### src/rtl/pipeline_ctrl_pkg.sv
// Shared definitions for the pipeline stall controller: register-index width,
// FSM state encoding and the control-output bundle driven toward the pipeline.
package pipeline_ctrl_pkg;

  localparam int REG_W   = 5;
  localparam int WAIT_W  = 8;
  localparam int FLUSH_W = 3;

  typedef enum logic [1:0] {
    RUN      = 2'd0,
    MEM_WAIT = 2'd1,
    BR_FLUSH = 2'd2,
    ERROR    = 2'd3
  } state_t;

  typedef struct packed {
    logic write_pc;
    logic write_ifid;
    logic flush_ctrl_bits;
    logic flush_ifid;
    logic freeze_back;
  } ctrl_t;

  // Canonical output combinations; every state/event picks exactly one of these
  localparam ctrl_t CTRL_RUN    = '{write_pc: 1'b1, write_ifid: 1'b1, flush_ctrl_bits: 1'b0,
                                    flush_ifid: 1'b0, freeze_back: 1'b0};
  localparam ctrl_t CTRL_BUBBLE = '{write_pc: 1'b0, write_ifid: 1'b0, flush_ctrl_bits: 1'b1,
                                    flush_ifid: 1'b0, freeze_back: 1'b0};
  localparam ctrl_t CTRL_FLUSH  = '{write_pc: 1'b1, write_ifid: 1'b1, flush_ctrl_bits: 1'b0,
                                    flush_ifid: 1'b1, freeze_back: 1'b0};
  localparam ctrl_t CTRL_FREEZE = '{write_pc: 1'b0, write_ifid: 1'b0, flush_ctrl_bits: 1'b0,
                                    flush_ifid: 1'b0, freeze_back: 1'b1};

endpackage

### src/rtl/load_use_detect.sv
// Load-use hazard comparator: a load in ID/EX whose destination feeds either
// source operand of the instruction currently in IF/ID. r0 never creates a hazard.
module load_use_detect
  import pipeline_ctrl_pkg::*;
(
  input  logic             mem_read,
  input  logic [REG_W-1:0] rt_idex,
  input  logic [REG_W-1:0] rs_ifid,
  input  logic [REG_W-1:0] rt_ifid,
  output logic             hazard
);

  logic dest_live;
  logic src_match;

  assign dest_live = mem_read && (rt_idex != '0);
  assign src_match = (rt_idex == rs_ifid) || (rt_idex == rt_ifid);
  assign hazard    = dest_live && src_match;

endmodule

### src/rtl/pipeline_stall_controller.sv
// Hazard/stall controller: load-use bubbles, branch IF/ID flushes, memory-busy
// freezes with timeout, and a saturating count of PC-stalled cycles.
module pipeline_stall_controller
  import pipeline_ctrl_pkg::*;
#(
  parameter int BRANCH_FLUSH_CYCLES = 1,
  parameter int MEM_TIMEOUT         = 255,
  parameter int CNT_W               = 16
) (
  input  logic             clk,
  input  logic             reset_n,
  input  logic             memRead_IDEX,
  input  logic [REG_W-1:0] rt_IDEX,
  input  logic [REG_W-1:0] rs_IFID,
  input  logic [REG_W-1:0] rt_IFID,
  input  logic             branch_taken,
  input  logic             mem_busy,
  output logic             write_PC,
  output logic             write_IFID,
  output logic             flush_CtrlBits,
  output logic             flush_IFID,
  output logic             freeze_back,
  output logic             mem_timeout_err,
  output logic [CNT_W-1:0] stall_count
);

  localparam logic [FLUSH_W-1:0] FLUSH_INIT = FLUSH_W'(BRANCH_FLUSH_CYCLES - 1);
  localparam logic [FLUSH_W-1:0] FLUSH_ONE  = FLUSH_W'(1);
  localparam logic [WAIT_W-1:0]  WAIT_LAST  = WAIT_W'(MEM_TIMEOUT - 1);
  localparam logic [CNT_W-1:0]   CNT_MAX    = '1;

  state_t             state;
  state_t             state_nxt;
  logic [FLUSH_W-1:0] flush_rem;
  logic [FLUSH_W-1:0] flush_rem_nxt;
  logic [WAIT_W-1:0]  wait_cnt;
  logic [WAIT_W-1:0]  wait_cnt_nxt;
  logic [CNT_W-1:0]   stall_cnt;
  logic               load_use;
  ctrl_t              ctrl;

  load_use_detect u_load_use_detect (
    .mem_read (memRead_IDEX),
    .rt_idex  (rt_IDEX),
    .rs_ifid  (rs_IFID),
    .rt_ifid  (rt_IFID),
    .hazard   (load_use)
  );

  always_comb begin
    ctrl          = CTRL_RUN;
    state_nxt     = state;
    flush_rem_nxt = flush_rem;
    wait_cnt_nxt  = wait_cnt;
    unique case (state)
      RUN: begin
        if (mem_busy) begin
          ctrl         = CTRL_FREEZE;
          state_nxt    = MEM_WAIT;
          wait_cnt_nxt = '0;
        end else if (load_use) begin
          ctrl = CTRL_BUBBLE;
        end else if (branch_taken) begin
          ctrl = CTRL_FLUSH;
          if (BRANCH_FLUSH_CYCLES > 1) begin
            state_nxt     = BR_FLUSH;
            flush_rem_nxt = FLUSH_INIT;
          end
        end
      end
      BR_FLUSH: begin
        // A freeze here keeps flush_rem so the flush resumes after the wait
        if (mem_busy) begin
          ctrl         = CTRL_FREEZE;
          state_nxt    = MEM_WAIT;
          wait_cnt_nxt = '0;
        end else begin
          ctrl          = CTRL_FLUSH;
          flush_rem_nxt = flush_rem - 1'b1;
          if (flush_rem == FLUSH_ONE) begin
            state_nxt = RUN;
          end
        end
      end
      MEM_WAIT: begin
        if (mem_busy) begin
          ctrl         = CTRL_FREEZE;
          wait_cnt_nxt = wait_cnt + 1'b1;
          if (wait_cnt == WAIT_LAST) begin
            state_nxt = ERROR;
          end
        end else begin
          state_nxt = (flush_rem != '0) ? BR_FLUSH : RUN;
        end
      end
      ERROR: begin
        ctrl = CTRL_FREEZE;
      end
      default: begin
        state_nxt = RUN;
      end
    endcase
  end

  always_ff @(posedge clk or negedge reset_n) begin
    if (!reset_n) begin
      state     <= RUN;
      flush_rem <= '0;
      wait_cnt  <= '0;
    end else begin
      state     <= state_nxt;
      flush_rem <= flush_rem_nxt;
      wait_cnt  <= wait_cnt_nxt;
    end
  end

  always_ff @(posedge clk or negedge reset_n) begin
    if (!reset_n) begin
      stall_cnt <= '0;
    end else if (!ctrl.write_pc && (stall_cnt != CNT_MAX)) begin
      stall_cnt <= stall_cnt + 1'b1;
    end
  end

  // Reset overrides the input-dependent decode so outputs are idle while held
  assign write_PC        = ctrl.write_pc   | ~reset_n;
  assign write_IFID      = ctrl.write_ifid | ~reset_n;
  assign flush_CtrlBits  = ctrl.flush_ctrl_bits & reset_n;
  assign flush_IFID      = ctrl.flush_ifid      & reset_n;
  assign freeze_back     = ctrl.freeze_back     & reset_n;
  assign mem_timeout_err = (state == ERROR) && reset_n;
  assign stall_count     = stall_cnt;

endmodule

### config.mk
export PLATFORM = asap7
export DESIGN_NAME = pipeline_stall_controller
export DESIGN_NICKNAME = d
export VERILOG_FILES = /design/src/rtl/pipeline_ctrl_pkg.sv /design/src/rtl/load_use_detect.sv /design/src/rtl/pipeline_stall_controller.sv
export SDC_FILE = /design/constraint.sdc
export NUM_CORES = 1
export LEC_CHECK = 0
export BUFFER_PORTS_ARGS = -buffer_cell BUFx3_ASAP7_75t_R
export CAP_MARGIN = 20
export CORE_MARGIN = 1.5
export CORE_UTILIZATION = 50
export CORNER = TC
export DETAILED_ROUTE_END_ITERATION = 10
export PLACE_DENSITY = 0.77
export SYNTH_ARGS = -nofsm -noshare
export SYNTH_HDL_FRONTEND = slang
export SYNTH_SLANG_ARGS = --single-unit
### constraint.sdc
# times in ps, capacitances in fF
create_clock -name clk -period 310 [get_ports clk]
set_clock_uncertainty 20 [all_clocks]
set_input_delay 31 -clock clk [delete_from_list [all_inputs] [get_ports clk]]
set_output_delay 31 -clock clk [all_outputs]
set_load 2 [all_outputs]
### asap7_excerpts/config.mk
# Excerpt of asap7/config.mk
# The design's config.mk overrides what is set with ?=.
export DONT_USE_CELLS          = *x1p*_ASAP7* *xp*_ASAP7*
export DONT_USE_CELLS          += SDF* ICG*
export MIN_ROUTING_LAYER       ?= M2
export MIN_CLK_ROUTING_LAYER   ?= M4
export MAX_ROUTING_LAYER       ?= M7
### asap7_excerpts/tech.lef
# Excerpt of asap7/lef/asap7_tech_1x_201209.lef
LAYER M1
  TYPE ROUTING ;
  DIRECTION VERTICAL ;
  PITCH 0.036 ;
  WIDTH 0.018 ;
END M1
LAYER M2
  TYPE ROUTING ;
  DIRECTION HORIZONTAL ;
  WIDTH 0.018 ;
  PITCH 0.045 0.036 ;
END M2
LAYER M3
  TYPE ROUTING ;
  DIRECTION VERTICAL ;
  PITCH 0.036 ;
  WIDTH 0.018 ;
END M3
LAYER M4
  TYPE ROUTING ;
  DIRECTION HORIZONTAL ;
  PITCH 0.048 ;
  WIDTH 0.024 ;
END M4
LAYER M5
  TYPE ROUTING ;
  DIRECTION VERTICAL ;
  PITCH 0.048 ;
  WIDTH 0.024 ;
END M5
LAYER M6
  TYPE ROUTING ;
  DIRECTION HORIZONTAL ;
  PITCH 0.064 ;
  WIDTH 0.032 ;
END M6
LAYER M7
  TYPE ROUTING ;
  DIRECTION VERTICAL ;
  PITCH 0.064 ;
  WIDTH 0.032 ;
  TYPE ROUTING ;
  DIRECTION VERTICAL ;
END M7
# Excerpt of asap7/lef/asap7sc7p5t_28_R_1x_220121a.lef
SITE asap7sc7p5t
  CLASS CORE ;
  SIZE 0.054 BY 0.270 ;
END asap7sc7p5t
### asap7_excerpts/setRC.tcl
# Excerpt of asap7/setRC.tcl
# kohm/um and fF/um, for estimates until the routed wires are extracted.
set_layer_rc -layer M2 -resistance 4.62311E-02 -capacitance 1.84542E-01
set_layer_rc -layer M3 -resistance 3.63251E-02 -capacitance 1.53955E-01
set_layer_rc -layer M4 -resistance 2.03083E-02 -capacitance 1.89434E-01
set_layer_rc -layer M5 -resistance 1.93005E-02 -capacitance 1.71593E-01
set_layer_rc -layer M6 -resistance 1.18619E-02 -capacitance 1.76146E-01
set_layer_rc -layer M7 -resistance 1.25311E-02 -capacitance 1.47030E-01
set_wire_rc -signal -resistance 3.23151E-02 -capacitance 1.73323E-01
set_wire_rc -clock -resistance 5.13971E-02 -capacitance 1.44549E-01
### asap7_excerpts/cells.lib
/* An excerpt, not the whole library; the values are those that the flow read. It holds, for a
   selection of cell families, the type with the most total area after synthesis (run 1). Some cells
   of the worst setup path after layout (run 1) are included. Delay tables are given for some arcs
   of that path, cut to the rows and columns near its slews and loads. Where several tables fit an
   arc's edges, the slowest sets its delay; tables that set no delay on this path are left out.
   Units and nominal conditions, the same in each file, are given once. Everything else is left out.
   */
/* asap7/lib/NLDM/asap7sc7p5t_AO_RVT_TT_nldm_211120.lib.gz */
library (asap7sc7p5t_AO_RVT_TT_nldm_211120) {
  delay_model : table_lookup;
  capacitive_load_unit (1,ff);
  leakage_power_unit : "1pW";
  time_unit : "1ps";
  voltage_unit : "1V";
  nom_temperature : 25;
  nom_voltage : 0.7;
  operating_conditions (PVT_0P7V_25C) {
    process : 1;
    temperature : 25;
    voltage : 0.7;
  }
  cell (AOI21x1_ASAP7_75t_R) {
    area : 0.11664;
    leakage_power () {
      value : 126.959;
    }
    pin (Y) {
      direction : output;
      function : "(!A1 * !B) + (!A2 * !B)";
    }
    pin (A1) {
      direction : input;
      capacitance : 1.11252;
    }
    pin (A2) {
      direction : input;
      capacitance : 0.963289;
    }
    pin (B) {
      direction : input;
      capacitance : 1.13437;
    }
  }
}
/* asap7/lib/NLDM/asap7sc7p5t_INVBUF_RVT_TT_nldm_220122.lib.gz */
library (asap7sc7p5t_INVBUF_RVT_TT_nldm_211120) {
  lu_table_template (delay_template_7x7_x1) {
    variable_1 : input_net_transition;
    variable_2 : total_output_net_capacitance;
  }
  cell (BUFx3_ASAP7_75t_R) {
    area : 0.08748;
    pin (Y) {
      direction : output;
      function : "A";
      timing () {
        related_pin : "A";
        timing_sense : positive_unate;
        timing_type : combinational;
        cell_rise (delay_template_7x7_x1) {
          index_1 ("10, 20, 40");
          index_2 ("1.44, 2.88");
          values ( \
            "17.108, 19.5031", \
            "20.3993, 22.7706", \
            "25.6271, 28.069" \
          );
        }
      }
    }
    pin (A) {
      direction : input;
      capacitance : 0.62959;
    }
  }
  cell (INVx1_ASAP7_75t_R) {
    area : 0.04374;
    leakage_power () {
      value : 51.1588;
    }
    pin (Y) {
      direction : output;
      function : "!A";
    }
    pin (A) {
      direction : input;
      capacitance : 0.619928;
    }
  }
}
/* asap7/lib/NLDM/asap7sc7p5t_SEQ_RVT_TT_nldm_220123.lib */
library (asap7sc7p5t_SEQ_RVT_TT_nldm_220123) {
  lu_table_template (delay_template_7x7) {
    variable_1 : input_net_transition;
    variable_2 : total_output_net_capacitance;
  }
  cell (DFFASRHQNx1_ASAP7_75t_R) {
    area : 0.37908;
    leakage_power () {
      value : 288.555;
    }
    pin (QN) {
      direction : output;
      function : "IQN";
      timing () {
        related_pin : "CLK";
        timing_sense : non_unate;
        timing_type : rising_edge;
        cell_fall (delay_template_7x7) {
          index_1 ("20, 40");
          index_2 ("2.88, 5.76");
          values ( \
            "72.3062, 85.7377", \
            "77.9739, 91.4094" \
          );
        }
      }
    }
    pin (CLK) {
      direction : input;
      capacitance : 0.462899;
    }
    pin (D) {
      direction : input;
      capacitance : 0.561679;
    }
    pin (RESETN) {
      direction : input;
      capacitance : 0.73979;
    }
    pin (SETN) {
      direction : input;
      capacitance : 1.07945;
    }
    ff (IQN,IQNN) {
      clear : "!SETN";
      clocked_on : "CLK";
      next_state : "!D";
      preset : "!RESETN";
    }
  }
}
/* asap7/lib/NLDM/asap7sc7p5t_SIMPLE_RVT_TT_nldm_211120.lib.gz */
library (asap7sc7p5t_SIMPLE_RVT_TT_nldm_211120) {
  lu_table_template (delay_template_7x7_x1) {
    variable_1 : input_net_transition;
    variable_2 : total_output_net_capacitance;
  }
  cell (AND3x1_ASAP7_75t_R) {
    area : 0.08748;
    leakage_power () {
      value : 100.76;
    }
    pin (Y) {
      direction : output;
      function : "(A * B * C)";
      timing () {
        related_pin : "C";
        timing_sense : positive_unate;
        timing_type : combinational;
        cell_rise (delay_template_7x7_x1) {
          index_1 ("5, 10, 20");
          index_2 ("0.72, 1.44, 2.88");
          values ( \
            "23.3016, 27.0503, 33.5195", \
            "24.2844, 28.0267, 34.4878", \
            "26.0358, 29.7683, 36.2138" \
          );
        }
      }
    }
    pin (A) {
      direction : input;
      capacitance : 0.589755;
    }
    pin (B) {
      direction : input;
      capacitance : 0.553015;
    }
    pin (C) {
      direction : input;
      capacitance : 0.55229;
    }
  }
  cell (NOR2x2_ASAP7_75t_R) {
    area : 0.1458;
    pin (Y) {
      direction : output;
      function : "(!A * !B)";
      timing () {
        related_pin : "B";
        timing_sense : negative_unate;
        timing_type : combinational;
        cell_rise (delay_template_7x7_x1) {
          index_1 ("20, 40, 80");
          index_2 ("1.44, 2.88");
          values ( \
            "12.4282, 16.01", \
            "15.8227, 20.4957", \
            "20.1114, 26.5314" \
          );
        }
      }
    }
    pin (A) {
      direction : input;
      capacitance : 1.93079;
    }
    pin (B) {
      direction : input;
      capacitance : 2.05083;
    }
  }
  cell (XNOR2x1_ASAP7_75t_R) {
    area : 0.17496;
    pin (Y) {
      direction : output;
      function : "(A * B) + (!A * !B)";
      timing () {
        related_pin : "B";
        timing_sense : positive_unate;
        timing_type : combinational;
        when : "A";
        cell_rise (delay_template_7x7_x1) {
          index_1 ("20, 40, 80");
          index_2 ("0.72, 1.44");
          values ( \
            "22.8288, 24.8575", \
            "26.5616, 28.6793", \
            "32.2689, 34.4642" \
          );
        }
      }
    }
    pin (A) {
      direction : input;
      capacitance : 1.51956;
    }
    pin (B) {
      direction : input;
      capacitance : 1.51635;
    }
  }
  cell (XOR2x2_ASAP7_75t_R) {
    area : 0.16038;
    leakage_power () {
      value : 239.295;
    }
    pin (Y) {
      direction : output;
      function : "(A * !B) + (!A * B)";
    }
    pin (A) {
      direction : input;
      capacitance : 0.920837;
    }
    pin (B) {
      direction : input;
      capacitance : 0.972031;
    }
  }
}
Word-level counts from Yosys, hierarchy flattened --
Cells that the tools add are included.
Storage, ports and cells: flip-flop bits (word level) 29, bits of input ports 20, output and inout bits 22, logic and storage cells 58
Operators by class: add/sub/neg operators 3, equality and inequality tests 13, mux-type cells 16, bitwise gates (word level) 7, reduce and logical (&&, ||, !) cells 15
Operators by type and width (number):
- 2-to-1 mux 5 bit | 4
- case mux 5 bit (4 select lines) | 1
- adder 16 x 1 -> 16 bit, second input constant | 1
- 2-to-1 mux 8 bit | 2
- != test 16 bit, second input constant | 1
- case mux 8 bit (2 select lines) | 1
- 2-to-1 mux 2 bit | 7
- == test 5 bit | 2
- adder 8 x 1 -> 8 bit, second input constant | 1
- == test 8 bit, second input constant | 1
- != test 3 bit, second input constant | 2
- case mux 2 bit (3 select lines) | 1
- nonzero test 3 bit | 2
- nonzero test 5 bit | 1
- == test 2 bit, second input constant | 2
- logical AND 1 bit | 4
- != test 2 bit, second input constant | 2
- AND reduction 4 bit | 1
- bitwise AND 1 bit | 3
- == test 3 x 1 -> 1 bit, second input constant | 1
- AND reduction 3 bit | 1
- subtractor 3 x 1 -> 3 bit, second input constant | 1
- == test 2 x 1 -> 1 bit, second input constant | 1
- zero test 2 bit | 1
- other kinds (8) | 10

Logic depth before layout (Yosys ltp) --
Gate-level depths: netlist (run 1).
word-level depth 8, depth in mapped cells 9, depth with buffers taken out 6

Hierarchy --
A second synthesis (run 1) with hierarchy kept.
Second synthesis, totals: cells, all modules 175, area, all modules 26.521 um^2
By module, submodules not included:
- pipeline_stall_controller | times used 1, cells an instance 161, area an instance 24.349 um^2
- load_use_detect | times used 1, cells an instance 14, area an instance 2.172 um^2

Least setup slack after synthesis (run 1) --
Ideal clock, no wire load.
path kind flip-flop to flip-flop, start point reg state[0], end point reg stall_cnt[13], in the netlist stall_count[13], setup time 28.6 ps, arrival time 278.4 ps, data required time 261.4 ps, slack -17.0 ps, stages on the path, launching flop included 10, cells stage by stage DFFASRHQNx1 BUFx6f NOR2x1 OR2x2 BUFx6f AO21x1 AND4x2 BUFx6f AND3x1 XNOR2x1
Between the ends: cells in the longest elaborated chain, start to end 4, elaborated cells between the ends (all ways) 7
Ends and longest elaborated chain:
- start, declared | line pipeline_stall_controller.sv:32 | state_t state;
- start signal, assigned | line pipeline_stall_controller.sv:111 | state <= state_nxt;
- == test 2 bit, or another cell as far along | line pipeline_stall_controller.sv:55 | unique case (state)
- case mux 5 bit (4 select lines) (*) | line pipeline_stall_controller.sv:55
- zero test 1 bit (*) | line pipeline_stall_controller.sv:120 | end else if (!ctrl.write_pc && (stall_cnt != CNT_MAX)) begin
- logical AND 1 bit (*) | line pipeline_stall_controller.sv:120
- end signal, assigned | line pipeline_stall_controller.sv:121 | stall_cnt <= stall_cnt + 1'b1;
- end, declared | line pipeline_stall_controller.sv:38 | logic [CNT_W-1:0] stall_cnt;
Every way passes the cells marked *; elsewhere a longest branch is shown, timed or not. A chain may end at the register's enable or synchronous reset.

Worst setup path in the final report (run 1) --
start point reg state[0], end point reg stall_cnt[8], in the netlist stall_count[8]
Same word-level chain as after synthesis.

The excerpt's cells in the synthesized netlist (run 1) --
Instances and area:
- DFFASRHQNx1 | number 29, area of all instances 10.993 um^2
- XOR2x2 | number 12, area of all instances 1.925 um^2
- AND3x1 | number 18, area of all instances 1.575 um^2
- INVx1 | number 28, area of all instances 1.225 um^2
- AOI21x1 | number 7, area of all instances 0.816 um^2
- XNOR2x1 | number 4, area of all instances 0.700 um^2
- BUFx3 | number 1, area of all instances 0.087 um^2
- types not in the excerpt (20) | number 77, area of all instances 8.354 um^2
- total | number 176, area of all instances 25.675 um^2

Slew, load and delay along the final worst setup path (run 1) --
Loads are pin plus wire capacitance. Wire resistance can move a delay away from a plain table lookup.
Start of the path: path kind flip-flop to flip-flop, clock arrival at the launching flip-flop 49.7 ps
Arcs:
- DFFASRHQNx1 | timing arc CLK->QN, edge in and out rise->fall, input wire delay 0.0 ps, input transition 27.2 ps, fanout 4, load capacitance 4.37 fF, cell delay 81.0 ps
- NOR2x2 | timing arc B->Y, edge in and out fall->rise, input wire delay 0.6 ps, input transition 50.3 ps, fanout 2, load capacitance 1.26 fF, cell delay 16.3 ps
- OR2x2 | timing arc B->Y, edge in and out rise->rise, input wire delay 0.1 ps, input transition 19.4 ps, fanout 2, load capacitance 1.40 fF, cell delay 22.6 ps
- AO21x1 | timing arc B->Y, edge in and out rise->rise, input wire delay 0.1 ps, input transition 11.0 ps, fanout 2, load capacitance 1.55 fF, cell delay 19.3 ps
- BUFx3 | timing arc A->Y, edge in and out rise->rise, input wire delay 0.1 ps, input transition 18.9 ps, fanout 2, load capacitance 2.03 fF, cell delay 20.9 ps
- AND4x2 | timing arc A->Y, edge in and out rise->rise, input wire delay 0.2 ps, input transition 10.7 ps, fanout 6, load capacitance 4.65 fF, cell delay 43.2 ps
- BUFx3 | timing arc A->Y, edge in and out rise->rise, input wire delay 0.2 ps, input transition 32.3 ps, fanout 2, load capacitance 1.70 fF, cell delay 24.0 ps
- AND3x1 | timing arc C->Y, edge in and out rise->rise, input wire delay 0.2 ps, input transition 10.2 ps, fanout 1, load capacitance 1.68 fF, cell delay 29.1 ps
- XNOR2x1 | timing arc B->Y, edge in and out rise->rise, input wire delay 0.1 ps, input transition 21.7 ps, fanout 1, load capacitance 0.62 fF, cell delay 22.9 ps
End of the path: arrival time 330.6 ps, data required time 323.1 ps, slack -7.5 ps

==> run summary, run 1 <==
Floorplan
- **Initial Utilization** 51.3%
- **placeable core region** 50.0 sq um
- **Die ar.** 103 sq um
- **number of top-level pins** 42
- **die height** 10.2 um
- **die extent in x** 10.2 um
- **number of placement rows** 26

Pwr
- **maximum ir drop on the vdd rail** 2.90 mV
- **Total Power** 0.513 mW
- **leakage power** 31.2 nW
- **PwrDens** 14500 nW/um^2

STA
- **Worst-Margin Slew** 133 ps
- **setup repair after global routing missed its margin** true
- **highest achievable clock rate** 3150 MHz
- **final count of pins violating max slew** 0
- **setup violation total in the final timing report** 11
- **final critical-path share of the clock period** 102%
- **min Tclk post-route** 318 ps
- **max_slew headroom** 58.4%
- **post-route setup slack** -7.52 ps
- **worst hold slack** -1.78 ps
- **final-report hold violation count** 3

Global routing
- **via count of the first global-routing pass** 1843
- **total overflow reported by the global router** 0
- **wire length of the first global-routing pass** 836 um
- **total track usage** 6.43%
- **pin count of the biggest net entering global routing** 30

Final layout
- **area of all placed cells without fillers** 35.4 sq um
- **final core occ** 70.7%
- **fraction of final layout cells sized beyond drive strength 1** 45.4%
- **number of nets in the layout** 301
- **Area Growth Syn to Fin** 37.8%
- **number of antenna diodes** 0

Worst setup path
- **Worst setup EP type** flip-flop
- **data arrival time of the worst path** 331 ps
- **maximum net fanout on the critical path** 6
- **class of the most critical setup path** reg2reg
- **Worst EP required** 323 ps
- **kind of start point of the critical path** flip-flop

Placed design
- **buffers added on ports** 41
- **placer's final routability congestion estimate** 0.555
- **pre-CTS WS** -10.3 ps
- **Placed Instance Area** 33.3 sq um
- **Post-DP HPWL** 387 um

Routing
- **total number of vias** 2005
- **1st-iter DRT viols** 24
- **first-pass iteration count of the detailed router** 2
- **antenna violation net count after detailed routing** 0
- **wirelength, routed** 532 um
- **final routed wire length divided by cell count** 1.59 um
- **drt drc** 0
- **Via density** 6.00

Clock network
- **cell at the root of the clock tree** BUFx2_ASAP7_75t_R
- **maximum count of clock buffers along a single path** 2
- **TritonCTS buffer count** 5
- **count of H-tree levels built during CTS** 2
- **clock-pin transition on the worst setup and hold timing paths** 31 ps
- **CTS tree** done
- **clock net sink count** 29
- **clock latency on the worst-skew pair** 52 ps

Logic synthesis
- **yosys warns** 1
- **asr flop ratio synth** 100%
- **Syn Inst Count** 176
- **cell with the most instances after synthesis** DFFASRHQNx1_ASAP7_75t_R
- **Synth Area per Inst** 0.146 sq um
- **most area-hungry cell type in the Yosys netlist** DFFASRHQNx1_ASAP7_75t_R
- **most used flip-flop cell after synthesis** DFFASRHQNx1_ASAP7_75t_R
- **fraction of synthesized cell area taken by the top area cell type** 42.8%
- **top post-synthesis cells by area** DFFASRHQNx1_ASAP7_75t_R, XOR2x2_ASAP7_75t_R, AND3x1_ASAP7_75t_R
- **Yosys cell types** 27
- **post-synthesis sequential element count** 29
- **sequential-to-total area share from yosys stat** 42.8%
- **synthesized area** 25.7 sq um
- **most instantiated cells after synthesis** DFFASRHQNx1_ASAP7_75t_R, INVx1_ASAP7_75t_R, AND3x1_ASAP7_75t_R

Status
- **violations in the final reports** hold timing, setup timing
- **run status** finished, violations left

Worst hold path
- **Tightest Hold Check Type** in2async

Run
- **max-capacitance violation count** 0

[metal layers]
metal,GRT usage [%],share of wire [%],wire (um)
M2,12.6,34,182
M3,13.0,48,258
M4,3.65,12,65
M5,2.33,4.7,25
M6,0,0,0
M7,0,0,0
[repair_timing]
action,CTS,global route
pin swaps,4,4
gates cloned,1,0
hold buffers,2,0
setup buffers,6,3
endpoints found under the hold margin,33,0
gates resized for setup,3,1
setup endpoints to repair,10,14
[critical path, stage by stage, from the launching register on]
cell,delay [ps]
DFFASRHQNx1_ASAP7_75t_R,81
NOR2x2_ASAP7_75t_R,16
OR2x2_ASAP7_75t_R,23
AO21x1_ASAP7_75t_R,19
BUFx3_ASAP7_75t_R,21
AND4x2_ASAP7_75t_R,43
BUFx3_ASAP7_75t_R,24
AND3x1_ASAP7_75t_R,29
XNOR2x1_ASAP7_75t_R,23
[where the power goes]
part | total [mW] | switching (mW) | internal, mW | leakage, nW
clock | 0.0908 | 0.0396 | 0.0512 | 1.13
combinational | 0.236 | 0.107 | 0.129 | 24.8
sequential | 0.186 | 0.0277 | 0.158 | 5.26
total | 0.513 | 0.175 | 0.338 | 31.2
[path summary, 6_finish.rpt]
| kind | startpoint | slack (ps) | depth (start not counted) | endpoint |
|---|---|---|---|---|
| setup / recovery | state[0]$_DFFE_PN0P_ | -8 | 8 | stall_count[8]$_DFFE_PN0P_ |
| hold / removal | reset_n | -2 | 2 | stall_count[3]$_DFFE_PN0P_ |
| setup reg to reg | state[0]$_DFFE_PN0P_ | -8 | 8 | stall_count[8]$_DFFE_PN0P_ |
| hold reg to reg | stall_count[15]$_DFFE_PN0P_ | 42 | 1 | stall_count[14]$_DFFE_PN0P_ |
| max in group asynchronous | reset_n | 232 | 2 | wait_cnt[6]$_DFFE_PN0P_ |
| min in group clk | mem_busy | 6 | 4 | state[1]$_DFFE_PN0P_ |
[kinds of logic after synthesis]
family,after synthesis,synth area share (%)
AND/OR/NAND/NOR,63,23.6
buffers and inverters,35,8.01
flip-flops,29,42.8
other,1,0.170
AO/OA/AOI/OAI,23,9.60
XOR/XNOR,25,15.8
[cell usage in the layout (no fill, tap or decap), drive strengths merged]
| master | Yosys | final |
|---|---|---|
| BUF | 6 | 83 |
| DFFASRHQN | 29 | 29 |
| TIEHI | 1 | 29 |
| INV | 29 | 29 |
| AND3 | 18 | 18 |
| XNOR2 | 13 | 13 |
| XOR2 | 12 | 12 |
| NOR2 | 8 | 8 |
| AND4 | 7 | 8 |
| AO21 | 7 | 7 |
| AOI21 | 7 | 7 |
| AND2 | 7 | 7 |
| OR4 | 6 | 6 |
| NAND2 | 5 | 5 |
| OA21 | 5 | 5 |
| OR5 | 5 | 5 |
| OR2 | 3 | 3 |
| OAI21 | 3 | 3 |
| NAND3 | 2 | 2 |
| OR3 | 2 | 2 |
| AOI211 | 1 | 1 |
[flip-flops by register name, summed over array words and instances (netlist names)]
signal	count
flush_rem	3
wait_cnt	8
state	2
stall_count	16
[layout make-up]
type	instances	area, sq um
clock buffers	8	0.919
fillers	254	14.7
inverters	29	1.31
multi-input cells	112	12.8
flip-flops and latches	29	11.0
well taps	52	1.52
tie cells	29	1.27
repair buffers	75	6.53
[through the flow]
| stage | setup TNS [ps] | std cells |
|---|---|---|
| final | -42.8 | 334 |
| after global routing | -142 | 334 |
| after CTS | -27.7 | 331 |
| after detailed placement | -61.0 | 314 |
| after global placement | -42.5 | 314 |
| after floorplan | -45.0 | 204 |
Power figures use the tool's default switching activity.
==> inputs of run 2 (changes only) <==
--- a/config.mk
+++ b/config.mk
@@ -12,6 +12,8 @@
 export CORNER = TC
 export DETAILED_ROUTE_END_ITERATION = 10
 export PLACE_DENSITY = 0.77
+export RECOVER_POWER = 50
+export SKIP_LAST_GASP = 1
 export SYNTH_ARGS = -nofsm -noshare
 export SYNTH_HDL_FRONTEND = slang
 export SYNTH_SLANG_ARGS = --single-unit
==> run 2 against run 1 <==
  * The run ends with setup timing unresolved
  * Routed wire length is 0.19% higher
  * Sequential power about the same
  * Cell count increased by 0.30%
  * Flip-flop and latch count unchanged
  * Worst setup slack worse by 4.8 ps
  * Critical path type unchanged
  * Highest routed layer unchanged
==> run summary, run 2 (same netlist as run 1, synthesis figures left out) <==
Status
- **run status** finished, violations left
- **violations in the final reports** setup timing

Pwr
- **PwrDens** 14300 nW/um^2, -1.6%
- **leakage power** 32.3 nW, +3.4%
- **Total Power** 0.513 mW, about the same
- **maximum ir drop on the vdd rail** 2.96 mV, +2.2%

Global routing
- **via count of the first global-routing pass** 1837, -0.33%
- **total track usage** 6.45%, +0.014 points
- **pin count of the biggest net entering global routing** 30, unchanged
- **wire length of the first global-routing pass** 837 um, +0.12%
- **total overflow reported by the global router** 0, unchanged

Final layout
- **commonest non-fill, non-tap cells in the layout** BUFx3_ASAP7_75t_R, DFFASRHQNx1_ASAP7_75t_R, TIEHIx1_ASAP7_75t_R
- **number of antenna diodes** 0, unchanged
- **area of all placed cells without fillers** 36.0 sq um, +1.7%
- **fraction of final layout cells sized beyond drive strength 1** 46.6%, +1.3 points
- **final cell count without fillers** 335, +0.30%
- **Area Growth Syn to Fin** 40.2%
- **most common cell after layout, fill and taps aside** BUFx3_ASAP7_75t_R
- **max reg flops** 16, unchanged
- **number of nets in the layout** 302, +0.33%

Worst setup path
- **Worst EP required** 328 ps, +5 ps
- **data arrival time of the worst path** 340 ps, +9 ps
- **Critical R2R Launch** stall_count[3]$_DFFE_PN0P_
- **kind of start point of the critical path** flip-flop
- **class of the most critical setup path** reg2reg
- **worst r2r dst** stall_count[13]$_DFFE_PN0P_
- **endpoint of the most critical setup path** stall_count[13]$_DFFE_PN0P_
- **origin of the worst setup path** stall_count[3]$_DFFE_PN0P_
- **maximum net fanout on the critical path** 6, unchanged
- **setup slack of the most critical reg-to-reg path** -12 ps, -5 ps
- **Worst setup EP type** flip-flop
- **FF-to-FF path depth** 7, -1

Routing
- **Routed M3 length** 259 um, +0.39%
- **wire length the detailed router placed on M2** 182 um, unchanged
- **wirelength, routed** 533 um, +0.19%
- **total length of routed M4 wires** 67 um, +3.1%
- **drt drc** 0, unchanged
- **antenna violation net count after detailed routing** 0, unchanged
- **Via density** 6.00, about the same
- **1st-iter DRT viols** 10, -58%
- **final routed wire length divided by cell count** 1.59 um, -0.11%
- **first-pass iteration count of the detailed router** 2, unchanged
- **total number of vias** 2009, +0.20%

Clock network
- **maximum count of clock buffers along a single path** 2, unchanged
- **clock-pin transition on the worst setup and hold timing paths** 30 ps, about the same
- **count of H-tree levels built during CTS** 2, unchanged
- **clock net sink count** 29, unchanged
- **TritonCTS buffer count** 5, unchanged
- **clock latency on the worst-skew pair** 51 ps, about the same
- **cell at the root of the clock tree** BUFx2_ASAP7_75t_R
- **CTS tree** done

Placed design
- **placer's final routability congestion estimate** 0.555, unchanged
- **Placed Instance Area** 33.3 sq um, unchanged
- **buffers added on ports** 41, unchanged
- **Placed Instances** 314, unchanged
- **Post-DP HPWL** 387 um, unchanged

STA
- **min Tclk post-route** 322 ps, +4.82 ps
- **max_slew headroom** 58.8%, +0.42 points
- **setup repair after global routing missed its margin** true
- **final count of pins violating max slew** 0, unchanged
- **setup violation total in the final timing report** 12, +1
- **worst hold slack** 7.60 ps, +9.38 ps
- **highest achievable clock rate** 3100 MHz, -1.5%
- **final-report hold violation count** 0, -3
- **post-route setup slack** -12.3 ps, -4.82 ps
- **final critical-path share of the clock period** 104%, +1.6 points
- **Worst-Margin Slew** 132 ps, -1.35 ps

Floorplan
- **number of placement rows** 26, unchanged
- **placeable core region** 50.0 sq um, unchanged
- **die extent in x** 10.2 um, unchanged
- **die height** 10.2 um, unchanged
- **Initial Utilization** 51.3%, unchanged
- **number of top-level pins** 42, unchanged
- **Die ar.** 103 sq um, unchanged

Run
- **max-capacitance violation count** 0, unchanged

Worst hold path
- **Tightest Hold Check Type** in2reg

run 2: changes by cell type in the layout (fill, tap and decap cells not counted), sizes merged:
cell	previous run	this run
BUF	83	84
run 2: final cells by class:
| class | instances | area (sq um) |
|---|---|---|
| Tap cell | 52 | 1.52 |
| Multi-Input combinational cell | 112 | 13.3 |
| Tie cell | 29 | 1.27 |
| Timing Repair Buffer | 76 | 6.69 |
| Inverter | 29 | 1.33 |
| Clock buffer | 8 | 0.919 |
| Sequential cell | 29 | 11.0 |
| Fill cell | 242 | 14.0 |
run 2: worst min path at each step:
stage / from / to / slack, ps / depth (start not counted)
global route: mem_busy / state[1]$_DFFE_PN0P_ / 5 / 4
finish: mem_busy / state[1]$_DFFE_PN0P_ / 8 / 4
global placement: reset_n / stall_count[2]$_DFFE_PN0P_ / 27 / 1
detailed placement: reset_n / stall_count[2]$_DFFE_PN0P_ / 28 / 1
CTS: mem_busy / state[1]$_DFFE_PN0P_ / 5 / 4
floorplan: reset_n / flush_rem[0]$_DFFE_PN0P_ / -10 / 0
run 2: report_power, final:
part	switching, mW	internal [mW]	total, mW
combinational	0.108	0.129	0.237
clock	0.0392	0.0512	0.0904
sequential	0.0277	0.158	0.186
run 2: worst max-delay path, cell delays in order (launching register included):
cell,delay [ps]
DFFASRHQNx1_ASAP7_75t_R,66
OR4x1_ASAP7_75t_R,47
OR3x1_ASAP7_75t_R,36
OR4x1_ASAP7_75t_R,45
AND4x2_ASAP7_75t_R,29
BUFx3_ASAP7_75t_R,24
AND3x4_ASAP7_75t_R,28
XNOR2x1_ASAP7_75t_R,11
run 2: repair_timing:
action	in CTS	in global routing
hold buffers	3	0
endpoints found under the hold margin	33	0
pin swaps	3	9
setup buffers	6	3
gates cloned	1	0
gates resized for setup	3	9
endpoints found under the setup margin	10	14
run 2: per-layer routing:
metal	up-vias	global-route usage [%]	part of all wire, %
M4	25	3.65	13
M2	1090	12.7	34
M7	-	0	0
M3	136	13.0	49
M5	0	2.24	4.3
M6	0	0	0
M1	758	-	-
run 2: metrics by stage:
| stage | utilization [%] | setup WS (ps) | TNS (ps) |
|---|---|---|---|
| after detailed placement | 66.6 | -10.3 | -61.0 |
| after global routing | 71.9 | -18.4 | -143 |
| after global placement | 66.6 | -7.08 | -42.5 |
| after CTS | 70.2 | -7.91 | -30.2 |
| after floorplan | - | -12.9 | -45.0 |
| final | 71.9 | -12.3 | -63.7 |
==> inputs of run 3 (changes only) <==
--- a/config.mk
+++ b/config.mk
@@ -10,9 +10,11 @@
 export CORE_MARGIN = 1.5
 export CORE_UTILIZATION = 50
 export CORNER = TC
+export CTS_BUF_LIST = BUFx16f_ASAP7_75t_R
 export DETAILED_ROUTE_END_ITERATION = 10
 export PLACE_DENSITY = 0.77
 export RECOVER_POWER = 50
+export REMOVE_ABC_BUFFERS = 1
 export SKIP_LAST_GASP = 1
 export SYNTH_ARGS = -nofsm -noshare
 export SYNTH_HDL_FRONTEND = slang
==> run 3 against run 2 <==
  * The flow now finishes without violations
  * Routed wire length decreased by 7.5%
  * Largest cell class unchanged
  * Flip-flop and latch count unchanged
  * Worst setup slack improved by 13 ps
  * Cell count decreased by 1.8%
  * Total power increased by 15%
  * Critical path depth decreased by 1
  * Non-clock buffer count decreased by 5
  * Cell area decreased by 0.69%
  * Register-to-register slack improved by 16 ps
==> run summary, run 3 (same netlist as run 1, synthesis figures left out) <==
Status
- **run status** finished, final reports clean

STA
- **final critical-path share of the clock period** 99.7%, -4.3 points
- **final-report hold violation count** 0, unchanged
- **setup repair after global routing missed its margin** true
- **min Tclk post-route** 309 ps, -13.3 ps
- **Worst-Margin Slew** 100 ps, -31.7 ps
- **post-route setup slack** 0.922 ps, +13.3 ps
- **setup violation total in the final timing report** 0, -12
- **highest achievable clock rate** 3240 MHz, +4.3%
- **max_slew headroom** 68.7%, +9.9 points
- **final count of pins violating max slew** 0, unchanged

Floorplan
- **number of placement rows** 26, unchanged
- **die height** 10.2 um, unchanged
- **Initial Utilization** 51.3%, unchanged
- **Die ar.** 103 sq um, unchanged
- **number of top-level pins** 42, unchanged
- **die extent in x** 10.2 um, unchanged
- **placeable core region** 50.0 sq um, unchanged

Pwr
- **leakage power** 31.5 nW, -2.3%
- **Seq pwr share** 31.9%, -4.3 points
- **switching power as a share of total power** 30.8%, -3.2 points
- **Total Power** 0.588 mW, +15%
- **maximum ir drop on the vdd rail** 4.30 mV, +45%
- **Power Internal** 0.407 mW, +20%
- **portion of total power attributed to the clock network** 27.2%, +9.6 points
- **power dissipated by switching net loads** 0.181 mW, +3.7%
- **PwrDens** 16400 nW/um^2, +15%
- **portion of total power attributed to combinational logic** 41.0%, -5.2 points

Final layout
- **max reg flops** 16, unchanged
- **commonest non-fill, non-tap cells in the layout** BUFx3_ASAP7_75t_R, INVx1_ASAP7_75t_R, DFFASRHQNx1_ASAP7_75t_R, TIEHIx1_ASAP7_75t_R, AND3x1_ASAP7_75t_R
- **number of nets in the layout** 297, -1.7%
- **Area Growth Syn to Fin** 39.2%
- **final core occ** 71.4%, -0.50 points
- **most common cell after layout, fill and taps aside** BUFx3_ASAP7_75t_R
- **fraction of final layout cells sized beyond drive strength 1** 43.3%, -3.3 points
- **number of antenna diodes** 0, unchanged

Clock network
- **cell at the root of the clock tree** BUFx16f_ASAP7_75t_R
- **CTS tree** done
- **maximum count of clock buffers along a single path** 2, unchanged
- **clock-pin transition on the worst setup and hold timing paths** 9 ps, -21 ps
- **TritonCTS buffer count** 5, unchanged
- **clock net sink count** 29, unchanged
- **clock latency on the worst-skew pair** 39 ps, -13 ps
- **count of H-tree levels built during CTS** 2, unchanged

Worst setup path
- **Worst EP required** 259 ps, -69 ps
- **maximum net fanout on the critical path** 4, -2
- **most prevalent standard cell on the critical path** BUFx3_ASAP7_75t_R
- **worst path bufs/invs** 2, +1
- **Worst setup EP type** output port
- **crit-path max cell delay** 68 ps, about the same
- **kind of start point of the critical path** flip-flop
- **Slowest-stage cell, CP** DFFASRHQNx1_ASAP7_75t_R
- **Top Family by Delay on Critical Path** simple AND/OR/NAND/NOR gates
- **crit path cell chain** NOR2x1, OR2x2, AO21x1, BUFx3, NAND3x1, BUFx3
- **class of the most critical setup path** reg2out
- **data arrival time of the worst path** 258 ps, -82 ps

Placed design
- **buffers added on ports** 41, unchanged
- **pre-CTS WS** -8.87 ps, +1.39 ps
- **placer's final routability congestion estimate** 0.537, -3.2%
- **Post-DP HPWL** 378 um, -2.3%

Run
- **max-capacitance violation count** 0, unchanged

Routing
- **total length of routed M4 wires** 48 um, -28%
- **Routed M3 length** 254 um, -1.9%
- **wire length the detailed router placed on M2** 171 um, -6.0%
- **drt drc** 0, unchanged
- **wirelength, routed** 493 um, -7.5%
- **total number of vias** 1893, -5.8%
- **1st-iter DRT viols** 20, +10
- **first-pass iteration count of the detailed router** 3, +1
- **antenna violation net count after detailed routing** 0, unchanged
- **Via density** 5.75, -4.1%
- **final routed wire length divided by cell count** 1.50 um, -5.8%

Global routing
- **total overflow reported by the global router** 0, unchanged
- **via count of the first global-routing pass** 1788, -2.7%
- **pin count of the biggest net entering global routing** 35, +17%
- **total track usage** 6.18%, -0.27 points
- **wire length of the first global-routing pass** 808 um, -3.5%

Worst hold path
- **Tightest Hold Check Type** in2async

## run 3: cell count changes in the layout (fill, tap and decap cells not counted), sizes merged
cell,delta
INV,+2
BUF,-8
## run 3: power by group through the flow
stage	clock (mW)	combinational [mW]	sequential [mW]
global placement	0	0.232	0.188
finish	0.160	0.241	0.187
detailed placement	0	0.234	0.188
global route	0.164	0.254	0.189
floorplan	0	0.128	0.196
CTS	0.160	0.235	0.187
## run 3: cell type report
type                       count  area (sq um)
clock buffer                   5          1.60
clock inverter                 2         0.102
fill                         270          14.3
inverter                      29          1.31
multi-input combinational    112          12.8
sequential                    29          11.0
tap                           52          1.52
tie                           29          1.27
timing repair buffer          71          6.18
## run 3: path summary, 6_finish.rpt
kind | from | end | slack [ps] | depth (start not counted)
min reg2reg | stall_count[15]$_DFFE_PN0P_ | stall_count[14]$_DFFE_PN0P_ | 44 | 1
max in group asynchronous | reset_n | stall_count[12]$_DFFE_PN0P_ | 244 | 2
max reg2reg | stall_count[1]$_DFFE_PN0P_ | stall_count[5]$_DFFE_PN0P_ | 3 | 6
min | reset_n | wait_cnt[4]$_DFFE_PN0P_ | 0.08 | 2
min in group clk | mem_busy | wait_cnt[1]$_DFFE_PN0P_ | 5 | 3
max | state[1]$_DFFE_PN0P_ | write_PC | 0.9 | 6
## run 3: per-layer routing
metal / up-vias / part of all wire (%) / global-route usage, %
M7: - / 0 / 0
M6: 0 / 0 / 0
M5: 0 / 4.1 / 1.99
M4: 26 / 9.7 / 3.08
M3: 124 / 52 / 12.8
M2: 996 / 35 / 12.2
M1: 747 / - / -
## run 3: repair_timing
| action | CTS | global route |
|---|---|---|
| resized for setup | 0 | 3 |
| pin swaps | 2 | 7 |
| cloned | 1 | 0 |
| setup buffers | 3 | 3 |
| endpoints found under the hold margin | 29 | 0 |
| hold buffers | 1 | 0 |
| setup endpoints to repair | 7 | 7 |
## run 3: metrics by stage
step / cells / hold slack (ps) / cell area, sq um / TNS, ps
after floorplan: 198 / -10.2 / 26.2 / -146
after global placement: 314 / 27.8 / 33.3 / -45.8
after detailed placement: 314 / 27.5 / 33.3 / -47.0
after CTS: 326 / 1.29 / 35.4 / 0
after global routing: 329 / 3.91 / 35.8 / -19.9
final: 329 / 0.0801 / 35.8 / 0
